### config.mk
export PLATFORM = asap7
export DESIGN_NAME = counter_loop_nested
export DESIGN_NICKNAME = d
export VERILOG_FILES = /design/src/rtl/counter_loop_nested.sv
export SDC_FILE = /design/constraint.sdc
export NUM_CORES = 1
export LEC_CHECK = 0
export ABC_AREA = 1
export BUFFER_PORTS_ARGS = -buffer_cell BUFx2_ASAP7_75t_R
export CAP_MARGIN = 20
export CORE_MARGIN = 1
export CORE_UTILIZATION = 50
export CORNER = WC
export CTS_BUF_LIST = BUFx4_ASAP7_75t_R
export CTS_CLUSTER_DIAMETER = 15
export CTS_CLUSTER_SIZE = 24
export DETAILED_ROUTE_END_ITERATION = 12
export PLACE_DENSITY = 0.85
export SLEW_MARGIN = 20
export SYNTH_ARGS = -nofsm -noshare
export SYNTH_HDL_FRONTEND = slang
export SYNTH_SLANG_ARGS = --single-unit
### constraint.sdc
# times in ps, capacitances in fF
create_clock -name clk -period 400 [get_ports clk]
set_input_delay 80 -clock clk [delete_from_list [all_inputs] [get_ports clk]]
set_output_delay 80 -clock clk [all_outputs]
set_load 5 [all_outputs]
### src/rtl/counter_loop_nested.sv
// Two-level inner/outer loop counter with start/done handshake; limits latched on start.
// Optional build macro COUNTER_LOOP_NESTED_STEP_EN adds a programmable inner step.
module counter_loop_nested #(
  parameter int INNER_WIDTH = 8,
  parameter int OUTER_WIDTH = 8
) (
  input  logic                   clk,
  input  logic                   rst,
  input  logic                   start,
  input  logic                   en,
`ifdef COUNTER_LOOP_NESTED_STEP_EN
  input  logic [INNER_WIDTH-1:0] inner_step,
`endif
  input  logic [INNER_WIDTH-1:0] inner_limit,
  input  logic [OUTER_WIDTH-1:0] outer_limit,
  output logic [INNER_WIDTH-1:0] inner_cnt,
  output logic [OUTER_WIDTH-1:0] outer_cnt,
  output logic                   inner_last,
  output logic                   outer_last,
  output logic                   busy,
  output logic                   done
);

  typedef enum logic [1:0] {IDLE, RUN, DONE} state_e;

  localparam logic [INNER_WIDTH-1:0] INNER_ZERO = '0;
  localparam logic [OUTER_WIDTH-1:0] OUTER_ZERO = '0;
  localparam logic [OUTER_WIDTH-1:0] OUTER_ONE  = OUTER_WIDTH'(1);

  state_e                 state_q, state_d;
  logic [INNER_WIDTH-1:0] inner_cnt_q, inner_cnt_d;
  logic [OUTER_WIDTH-1:0] outer_cnt_q, outer_cnt_d;
  logic [INNER_WIDTH-1:0] inner_lim_q, inner_lim_d;
  logic [OUTER_WIDTH-1:0] outer_lim_q, outer_lim_d;
  logic [INNER_WIDTH-1:0] step;
  logic                   inner_term;

`ifdef COUNTER_LOOP_NESTED_STEP_EN
  logic [INNER_WIDTH-1:0] step_q, step_d;
  logic [INNER_WIDTH:0]   inner_room;

  // A latched step of zero would stall the sweep forever, so it is promoted to one.
  assign step       = (step_q == INNER_ZERO) ? INNER_WIDTH'(1) : step_q;
  assign inner_room = {1'b0, inner_lim_q} - {1'b0, inner_cnt_q};
  assign inner_term = inner_room < {1'b0, step};
`else
  assign step       = INNER_WIDTH'(1);
  assign inner_term = (inner_cnt_q == inner_lim_q);
`endif

  assign inner_cnt  = inner_cnt_q;
  assign outer_cnt  = outer_cnt_q;
  assign busy       = (state_q == RUN);
  assign done       = (state_q == DONE);
  assign inner_last = busy & inner_term;
  assign outer_last = inner_last & (outer_cnt_q == outer_lim_q);

  always_comb begin
    state_d     = state_q;
    inner_cnt_d = inner_cnt_q;
    outer_cnt_d = outer_cnt_q;
    inner_lim_d = inner_lim_q;
    outer_lim_d = outer_lim_q;
`ifdef COUNTER_LOOP_NESTED_STEP_EN
    step_d      = step_q;
`endif
    case (state_q)
      RUN: begin
        if (en) begin
          if (!inner_term) begin
            inner_cnt_d = inner_cnt_q + step;
          end else if (outer_cnt_q != outer_lim_q) begin
            inner_cnt_d = INNER_ZERO;
            outer_cnt_d = outer_cnt_q + OUTER_ONE;
          end else begin
            inner_cnt_d = INNER_ZERO;
            outer_cnt_d = OUTER_ZERO;
            state_d     = DONE;
          end
        end
      end
      IDLE, DONE: begin
        inner_cnt_d = INNER_ZERO;
        outer_cnt_d = OUTER_ZERO;
        state_d     = IDLE;
        if (start) begin
          inner_lim_d = inner_limit;
          outer_lim_d = outer_limit;
`ifdef COUNTER_LOOP_NESTED_STEP_EN
          step_d      = inner_step;
`endif
          state_d     = RUN;
        end
      end
      default: begin
        inner_cnt_d = INNER_ZERO;
        outer_cnt_d = OUTER_ZERO;
        state_d     = IDLE;
      end
    endcase
  end

  always_ff @(posedge clk) begin
    if (rst) begin
      state_q     <= IDLE;
      inner_cnt_q <= INNER_ZERO;
      outer_cnt_q <= OUTER_ZERO;
      inner_lim_q <= INNER_ZERO;
      outer_lim_q <= OUTER_ZERO;
`ifdef COUNTER_LOOP_NESTED_STEP_EN
      step_q      <= INNER_ZERO;
`endif
    end else begin
      state_q     <= state_d;
      inner_cnt_q <= inner_cnt_d;
      outer_cnt_q <= outer_cnt_d;
      inner_lim_q <= inner_lim_d;
      outer_lim_q <= outer_lim_d;
`ifdef COUNTER_LOOP_NESTED_STEP_EN
      step_q      <= step_d;
`endif
    end
  end

endmodule

==> results.txt, run 1 <==
Commonest non-fill, non-tap cells in the layout: BUFx2 (61), NAND2x1 (41), DFFHQNx1 (34)
Cell row count: 27
Synth Flop Type: DFFHQNx1
GP Congestion: 0.503
CTS sink cnt: 34
Via density per instance: 5.70
Clock Latency Late Sink: 80 ps
Vias in the first global route: 1797
Top-level port count: 40
Hold_ws: 13.1 ps
Largest net degree at the start of global routing: 28
Setup TNS: -259 ps
Detail Placement HPWL: 353 um
Worst-Margin Slew: 155 ps
Clk pin slew, worst setup/hold paths: 34 ps
Arrival @ worst endpoint: 361 ps
GRT Total Usage: 6.76%
Critical Path RT: 320 ps
Slowest Stage Delay on Critical Path: 99 ps
Status: complete, but fails checks
Maximum fanout along the worst path: 3
Hold Path End: state_q[0]
Worst-path cell chain: XOR2x2 -> NOR2x1 -> NAND2x1 -> NOR2x1 -> AND3x2 -> BUFx6f
Crit path kind: reg -> out
Pre-CTS setup slack: 21.5 ps
Mapped cell area: 28.4 sq um
M2 layer usage reported by global route: 14.5%
Fmax achieved: 2.27 GHz
Final hold vios: 0
FF-to-FF setup slack: -22 ps
Yosys cell types: 20
Worst vdd ir: 1.89 mV
Relative max-transition margin: 51.7%
CTS tree: done
RSZ-0062 raised after global routing: yes
Final period util: 110%
M3 Use GR: 12.2%
Setup ws final: -40.5 ps
Post-place instance area: 32.0 sq um
IO Port Bufs: 39
GR Util M4: 3.40%
Reg2reg start: inner_lim_q[3]
Die X: 9.54 um
Part of the Yosys area used for sequential elements: 34.9%
Total Power: 0.177 mW
Failing checks: negative setup slack
Pre-antenna DRT Iters: 3
Initial drt markers: 20
Count of final setup violators: 14
Layout area overhead: 21.8%
Global route hottest layer: M2
Leak: 436 nW
Die height: 9.54 um
M3 routed WL: 217 um
RR Endpoint: inner_cnt[5]
Synth Instances: 223
Slowest-stage cell, CP: DFFHQNx1
Crit path capture type: primary output
Post-Syn Area per Cell: 0.127 sq um
DR WL/cell: 1.43 um
Syn. warnings: 1
H-tree depth: 2
Number of max-cap violations: 0
Final min period: 441 ps
Hold-fix buffer count after cts: 0
Commonest non-fill, non-tap cell in the layout: BUFx2
Hold-critical path depth: 2
Worst Skew: 5.64 ps
Routed M2 length: 182 um
CP most frequent cell: NOR2x1
First-pass GRT wire length: 762 um
Final instance area: 34.6 sq um
Async SR Flop Fraction: 0%
Hold Startpoint: rst
Routed via count: 1882
R2R cell count: 9
Grt ovf: 0
Clk root buf: BUFx4
N_diodes: 0
Startpoint type of the worst setup path: register
Die ar.: 90.9 sq um
Routed wire length: 473 um
Power per Cell Area: 5130 nW/um^2
Layout cell share with drive strength beyond 1: 47.1%
DRT antenna net count: 0
CTS Buffer Depth: 2
Hold WC Path Type: in -> reg
Core Box Area: 54.7 sq um
Register bit total from synthesis: 34
Final #Nets: 295
Max Slew Vio Count: 0
Clock buffer count from CTS: 5
Initial Utilization: 51.9%
Synth Net Count: 243
WL M4: 50 um
DRC: 0
==> layout make-up <==
type	count	area [sq um]
fillers	284	20.1
multi-input cells	145	16.1
flip-flops and latches	34	9.91
repair buffers	68	5.35
well taps	54	1.57
inverters	21	0.962
clock buffers	6	0.612
clock inverters	2	0.117
==> cell usage after synthesis, types with 2 or more instances <==
master	n	area share, %
BUFx2	22	5.6
AND4x2	3	1.2
AO21x1	2	0.62
DFFHQNx1	34	35
AND3x1	4	1.2
AOI21x1	10	4.1
XOR2x2	24	14
AND2x2	2	0.62
NAND3x1	3	1.7
OA211x2	16	6.6
INVx1	20	3.1
OAI21x1	3	1.2
NAND2x1	45	14
NOR2x1	29	8.9
==> flip-flops by register name, indices dropped and copies added (netlist names) <==
name and cells:
inner_cnt 8, outer_lim_q 8, inner_lim_q 8, state_q 2
outer_cnt 8
==> critical path: cells and delay by family, from the launching register on <==
kind,cells,cell delay [ps]
flops,1,99
simple gates,4,98
xor+xnor,1,53
buf+inv,1,30
==> power by group <==
group	internal [mW]	switching, mW	leakage [nW]
Combinational	0.0201	0.0206	334
Sequential	0.0846	0.00307	90.5
Clock	0.0221	0.0265	11.3
Total	0.127	0.0502	436
==> how the worst max path moves through the flow <==
stage | from | to | slack (ps) | cells after the start
detailed placement | inner_lim_q[4] | outer_cnt[7] | 22 | 8
global placement | inner_lim_q[4] | outer_cnt[2] | 22 | 8
CTS | outer_cnt[6] | outer_last | -45 | 6
floorplan | outer_cnt[0] | outer_last | 10 | 6
finish | outer_cnt[5] | outer_last | -41 | 6
global route | inner_lim_q[3] | inner_last | -55 | 6
==> logic make-up (layout without fill, tap and decap cells) <==
group	after synthesis	after routing	synth area share, %
xor+xnor	25	25	14.1
compound gates	31	31	12.5
simple gates	89	89	29.0
flops	34	34	34.9
buf+inv	44	97	9.45
==> metal layers <==
metal,vias up,share of wire [%]
M4,29,11
M7,-,0
M1,791,-
M6,0,0
M2,955,38
M5,0,4.9
M3,107,46
==> metrics by stage <==
step | instances | util (%)
after global routing | 330 | 63.2
after detailed placement | 305 | 58.6
final | 330 | 63.2
after CTS | 323 | 61.6
after global placement | 305 | 58.6
after floorplan | 223 | -
==> timing repair <==
item                       in CTS  in global routing
setup endpoints to repair       2                 12
pin swaps                      11                 10
gates resized for setup         7                 11
gates cloned                    0                  1
setup buffers                  10                  6
Power figures use the tool's default switching activity.
==> run 2, diff against run 1 <==
--- a/config.mk
+++ b/config.mk
@@ -11,11 +11,12 @@
 export CORE_MARGIN = 1
 export CORE_UTILIZATION = 50
 export CORNER = WC
-export CTS_BUF_LIST = BUFx4_ASAP7_75t_R
+export CTS_BUF_LIST = BUFx2_ASAP7_75t_R
 export CTS_CLUSTER_DIAMETER = 15
 export CTS_CLUSTER_SIZE = 24
 export DETAILED_ROUTE_END_ITERATION = 12
 export PLACE_DENSITY = 0.85
+export SKIP_LAST_GASP = 1
 export SLEW_MARGIN = 20
 export SYNTH_ARGS = -nofsm -noshare
 export SYNTH_HDL_FRONTEND = slang
==> run 2 against run 1 <==
The run still ends with negative setup slack unresolved. Sequential power shrank 0.5%. Die area stayed put. Core utilization shrank 0.59 points. Critical path depth is the same. Clock skew rose by 3.9 ps. Design area decreased by 0.93%. Largest power group unchanged.
==> results.txt, run 2 (synthesis gave the netlist of run 1 again) <==
Status: complete, but fails checks
Failing checks: negative setup slack
Cell internal pwr: 0.117 mW (-7.8%)
Top delay family on crit path: simple AND/OR/NAND/NOR gates
Pre-CTS setup slack: 21.5 ps (unchanged)
Worst-path cell chain: XOR2x2 -> NOR2x1 -> NAND2x1 -> NOR2x1 -> AND3x2 -> BUFx6f
Final min period: 447 ps (+6.14 ps)
RSZ-0062 raised after global routing: yes
Post-place instance area: 32.0 sq um (unchanged)
Crit path capture type: primary output
Final #Nets: 293 (-0.68%)
Grt ovf: 0 (unchanged)
Clk root buf: BUFx2
Slowest Stage Delay on Critical Path: 101 ps (+2 ps)
GP Congestion: 0.503 (unchanged)
Pre-antenna DRT Iters: 2 (-1)
Hold WC Path Type: in -> reg
Initial drt markers: 16 (-20%)
Number of max-cap violations: 0 (unchanged)
Power per Cell Area: 4880 nW/um^2 (-4.8%)
Clk pin slew, worst setup/hold paths: 55 ps (+21 ps)
NetSw: 0.0500 mW (-0.31%)
Clock Latency Late Sink: 79 ps (about the same)
First-pass GRT wire length: 765 um (+0.39%)
Vias in the first global route: 1789 (-0.45%)
Worst Setup SP: outer_cnt[3]
Setup ws final: -46.7 ps (-6.14 ps)
H-tree depth: 2 (unchanged)
Relative max-transition margin: 51.9% (+0.19 points)
DRC: 0 (unchanged)
Detail Placement HPWL: 353 um (unchanged)
Die ar.: 90.9 sq um (unchanged)
Final period util: 112% (+1.5 points)
GRT Total Usage: 6.78% (+0.016 points)
Arrival @ worst endpoint: 367 ps (+6 ps)
Fmax achieved: 2.24 GHz (-1.4%)
Via density per instance: 5.69 (-0.19%)
DRT antenna net count: 0 (unchanged)
Initial Utilization: 51.9% (unchanged)
Worst Skew: 9.56 ps (+3.92 ps)
Worst-Margin Slew: 154 ps (-0.621 ps)
DR WL/cell: 1.45 um (+0.82%)
Cell row count: 27 (unchanged)
Flop pwr share: 52.2% (+2.7 points)
Largest net degree at the start of global routing: 28 (unchanged)
CP most frequent cell: NOR2x1
Routed wire length: 474 um (+0.21%)
Clock buffer count from CTS: 5 (unchanged)
Commonest non-fill, non-tap cells in the layout: BUFx2 (65), NAND2x1 (41), DFFHQNx1 (34)
Worst setup path end: outer_last
Routed via count: 1867 (-0.80%)
Setup TNS: -337 ps (-77.5 ps)
Max Slew Vio Count: 0 (unchanged)
Final instance area: 34.3 sq um (-0.93%)
Clock power share: 23.6% (-3.8 points)
Reg2reg start: inner_lim_q[4]
Fin util: 62.6% (-0.59 points)
CTS Buffer Depth: 2 (unchanged)
Die height: 9.54 um (unchanged)
Slowest-stage cell, CP: DFFHQNx1
Hold_ws: 9.51 ps (-3.63 ps)
Crit path kind: reg -> out
CP Buf/Inv Count: 1 (unchanged)
RR Endpoint: inner_cnt[1]
R2R cell count: 9 (unchanged)
Core Box Area: 54.7 sq um (unchanged)
Final hold vios: 0 (unchanged)
Comb pwr share: 24.1% (+1.0 points)
Leak: 429 nW (-1.5%)
Die X: 9.54 um (unchanged)
Critical Path RT: 320 ps (about the same)
Layout area overhead: 20.6%
Worst vdd ir: 1.55 mV (-18%)
Net Sw Frac: 29.9% (+1.6 points)
CTS tree: done
Startpoint type of the worst setup path: register
FF-to-FF setup slack: -31 ps (-9 ps)
IO Port Bufs: 39 (unchanged)
Top-level port count: 40 (unchanged)
Count of final setup violators: 14 (unchanged)
Layout cell share with drive strength beyond 1: 46.7% (-0.39 points)
CTS sink cnt: 34 (unchanged)
Stages on the worst setup path: 6 (unchanged)
Maximum fanout along the worst path: 2 (-1)
Hold-fix buffer count after cts: 0 (unchanged)
N_diodes: 0 (unchanged)
Commonest non-fill, non-tap cell in the layout: BUFx2
[run 2: how the worst min path moves through the flow]
stage / cells past startpoint / startpoint / to
finish: 2 / rst / state_q[0]
global placement: 2 / rst / state_q[0]
global route: 2 / rst / state_q[0]
CTS: 2 / rst / state_q[0]
floorplan: 1 / rst / state_q[0]
detailed placement: 2 / rst / state_q[0]
[run 2: cell type report]
| class | count | area [sq um] |
|---|---|---|
| clock buffers | 6 | 0.437 |
| clock inverters | 2 | 0.117 |
| fillers | 285 | 20.5 |
| inverters | 21 | 0.962 |
| multi-input cells | 145 | 16.1 |
| flip-flops and latches | 34 | 9.91 |
| well taps | 54 | 1.57 |
| repair buffers | 66 | 5.21 |
[run 2: worst reg2reg max path, stage by stage (launching register included)]
cell,delay (ps)
DFFHQNx1,97
XOR2x2,59
NOR2x1,18
NAND2x1,21
NOR2x1,24
BUFx2,33
BUFx2,31
NAND2x2,37
BUFx3,42
AND4x2,47
[run 2: power groups by stage]
stage               combinational [mW]  sequential [mW]  clock, mW
finish                          0.0404           0.0874     0.0395
detailed placement              0.0363           0.0909          0
CTS                             0.0382           0.0874     0.0404
floorplan                       0.0340           0.0907          0
global route                    0.0426           0.0877     0.0424
global placement                0.0360           0.0909          0
[run 2: what timing repair did]
item / CTS / global route
pin swaps: 12 / 13
endpoints found under the setup margin: 2 / 13
setup buffers: 10 / 4
cloned: 0 / 1
gates resized for setup: 6 / 12
[run 2: stage by stage]
step | total power [mW] | cells
floorplan | 0.125 | 223
global placement | 0.127 | 305
detailed placement | 0.127 | 305
CTS | 0.166 | 323
global route | 0.173 | 328
finish | 0.167 | 328
[run 2: routing by layer]
layer	routed length [um]	part of all wire (%)	up-vias	global-route usage [%]
M7	0	0	-	0
M5	22	4.6	0	3.21
M3	215	45	100	12.4
M1	-	-	787	-
M2	186	39	952	14.6
M6	0	0	0	0
M4	50	11	28	3.12
==> run 3, diff against run 2 <==
--- a/config.mk
+++ b/config.mk
@@ -16,6 +16,7 @@
 export CTS_CLUSTER_SIZE = 24
 export DETAILED_ROUTE_END_ITERATION = 12
 export PLACE_DENSITY = 0.85
+export REMOVE_ABC_BUFFERS = 1
 export SKIP_LAST_GASP = 1
 export SLEW_MARGIN = 20
 export SYNTH_ARGS = -nofsm -noshare
==> run 3 against run 2 <==
The flow still finishes with violations (negative setup slack). Non-clock buffer count rose by 2. Core utilization down 0.32 points. Sequential cell count unchanged. Largest cell class unchanged. Largest power group unchanged. Highest routed layer unchanged.
==> results.txt, run 3 (synthesis gave the netlist of run 1 again) <==
RR Endpoint: outer_cnt[7]
Clk pin slew, worst setup/hold paths: 51 ps (-4 ps)
Routed wire length: 470 um (-0.84%)
Crit path capture type: primary output
Startpoint type of the worst setup path: register
Status: complete, but fails checks
Layout area overhead: 20.0%
Pre-antenna DRT Iters: 3 (+1)
DRC: 0 (unchanged)
CTS tree: done
GP Congestion: 0.486 (-3.5%)
Reg2reg start: inner_lim_q[2]
Largest net degree at the start of global routing: 34 (+21%)
IO Port Bufs: 39 (unchanged)
Via density per instance: 5.73 (+0.72%)
Die ar.: 90.9 sq um (unchanged)
Stages on the worst setup path: 6 (unchanged)
Detail Placement HPWL: 350 um (-0.79%)
R2R cell count: 8 (-1)
Final period util: 113% (+1.7 points)
N_diodes: 0 (unchanged)
Flop pwr share: 52.8% (+0.6 points)
Commonest non-fill, non-tap cell in the layout: BUFx2
Core Box Area: 54.7 sq um (unchanged)
Max Slew Vio Count: 0 (unchanged)
Final min period: 454 ps (+6.90 ps)
Grt ovf: 0 (unchanged)
Cell row count: 27 (unchanged)
Clock power share: 23.7% (about the same)
Relative max-transition margin: 51.6% (-0.22 points)
Vias in the first global route: 1815 (+1.5%)
Crit path kind: reg -> out
FF-to-FF setup slack: 15 ps (+46 ps)
Placed cells: 308 (+0.98%)
Worst Setup SP: inner_lim_q[2]
Cell internal pwr: 0.116 mW (-0.90%)
Setup ws final: -53.6 ps (-6.90 ps)
Top delay family on crit path: simple AND/OR/NAND/NOR gates
RSZ-0062 raised after global routing: yes
Comb pwr share: 23.5% (-0.6 points)
Count of final setup violators: 2 (-12)
Commonest non-fill, non-tap cells in the layout: BUFx2 (64), NAND2x1 (45), DFFHQNx1 (34)
Layout cell share with drive strength beyond 1: 45.3% (-1.4 points)
Arrival @ worst endpoint: 374 ps (+7 ps)
CP Buf/Inv Count: 1 (unchanged)
Net Sw Frac: 29.6% (-0.24 points)
Die X: 9.54 um (unchanged)
Worst setup path end: inner_last
Routed via count: 1892 (+1.3%)
Clock Latency Late Sink: 77 ps (-2 ps)
H-tree depth: 2 (unchanged)
Setup TNS: -106 ps (+231 ps)
CTS Buffer Depth: 2 (unchanged)
CP most frequent cell: NOR2x1
GRT Total Usage: 6.87% (+0.093 points)
Clk root buf: BUFx2
Final hold vios: 0 (unchanged)
CTS sink cnt: 34 (unchanged)
Top-level port count: 40 (unchanged)
Fmax achieved: 2.20 GHz (-1.5%)
Final #Nets: 295 (+0.68%)
Hold-fix buffer count after cts: 0 (unchanged)
Die height: 9.54 um (unchanged)
Fillers: 277 (-2.8%)
Critical Path RT: 320 ps (about the same)
Slowest-stage cell, CP: DFFHQNx1
Final cell count without fillers: 330 (+0.61%)
Maximum fanout along the worst path: 3 (+1)
Clock buffer count from CTS: 5 (unchanged)
Slowest Stage Delay on Critical Path: 98 ps (-2 ps)
Hold WC Path Type: in -> reg
Worst-Margin Slew: 155 ps (+0.714 ps)
Worst vdd ir: 1.35 mV (-13%)
Failing checks: negative setup slack
DR WL/cell: 1.42 um (-1.4%)
Initial Utilization: 51.9% (unchanged)
Leak: 429 nW (-0.12%)
Power per Cell Area: 4850 nW/um^2 (-0.73%)
Register Area: 9.91 sq um (unchanged)
NetSw: 0.0490 mW (-2.0%)
Initial drt markers: 20 (+4)
Multi-input gate area: 15.8 sq um (-1.5%)
Fin util: 62.3% (-0.32 points)
Number of max-cap violations: 0 (unchanged)
Worst-path cell chain: XOR2x2 -> NOR2x1 -> NAND2x1 -> NOR2x1 -> AND2x2 -> BUFx6f
DRT antenna net count: 0 (unchanged)
First-pass GRT wire length: 779 um (+1.8%)
Worst Skew: 8.06 ps (-1.50 ps)
[run 3: changes by cell type in the layout (fill, tap and decap cells not counted)]
cell,change
AND3x1,+1
AND3x2,-1
BUFx2,-1
BUFx3,+5
BUFx6f,-2
NAND2x1,+4
NAND2x2,-4
[run 3: what timing repair did]
item | 4_1_cts | 5_1_grt
gates resized for setup | 4 | 10
endpoints found under the setup margin | 2 | 8
setup buffers | 11 | 4
pin swaps | 7 | 4
hold endpoints to repair | 0 | 0
[run 3: how the worst min path moves through the flow]
stage,from,to,slack (ps),cells past startpoint
finish,rst,state_q[0],14,2
global route,rst,state_q[0],8,2
CTS,rst,state_q[0],13,2
detailed placement,rst,state_q[0],102,2
global placement,rst,state_q[0],102,2
floorplan,rst,state_q[0],74,1
[run 3: per-stage QoR]
| stage | total power, mW | hold WS (ps) | instance area, sq um | worst slack [ps] |
|---|---|---|---|---|
| 3_5_place_dp | 0.127 | 102 | 32.2 | 24.0 |
| 2_1_floorplan | 0.120 | 74.2 | 26.7 | -17.0 |
| 4_1_cts | 0.165 | 12.5 | 33.7 | -56.7 |
| 6_report | 0.165 | 14.3 | 34.1 | -53.6 |
| 5_1_grt | 0.170 | 8.12 | 34.1 | -68.3 |
| 3_3_place_gp | 0.127 | 102 | 32.2 | 27.2 |
[run 3: area by class of cell]
cell class | instances | area share, %
clock buffers | 6 | 1.28
clock inverters | 2 | 0.342
inverters | 21 | 2.82
multi-input cells | 145 | 46.4
flip-flops and latches | 34 | 29.1
well taps | 54 | 4.62
repair buffers | 68 | 15.5
[run 3: layer usage]
| metal | part of all wire (%) | GRT usage [%] | routed length (um) | up-vias |
|---|---|---|---|---|
| M1 | - | - | - | 791 |
| M6 | 0 | 0 | 0 | 0 |
| M4 | 11 | 2.99 | 53 | 22 |
| M5 | 4.3 | 3.02 | 20 | 0 |
| M7 | 0 | 0 | 0 | - |
| M3 | 44 | 12.5 | 206 | 99 |
| M2 | 40 | 15.2 | 190 | 980 |
[run 3: power by group through the flow]
stage          Clock, mW  Combinational [mW]  Sequential [mW]
6_report          0.0391              0.0388           0.0873
5_1_grt           0.0421              0.0407           0.0876
4_1_cts           0.0393              0.0381           0.0874
3_5_place_dp           0              0.0365           0.0909
3_3_place_gp           0              0.0362           0.0909
2_1_floorplan          0              0.0293           0.0907
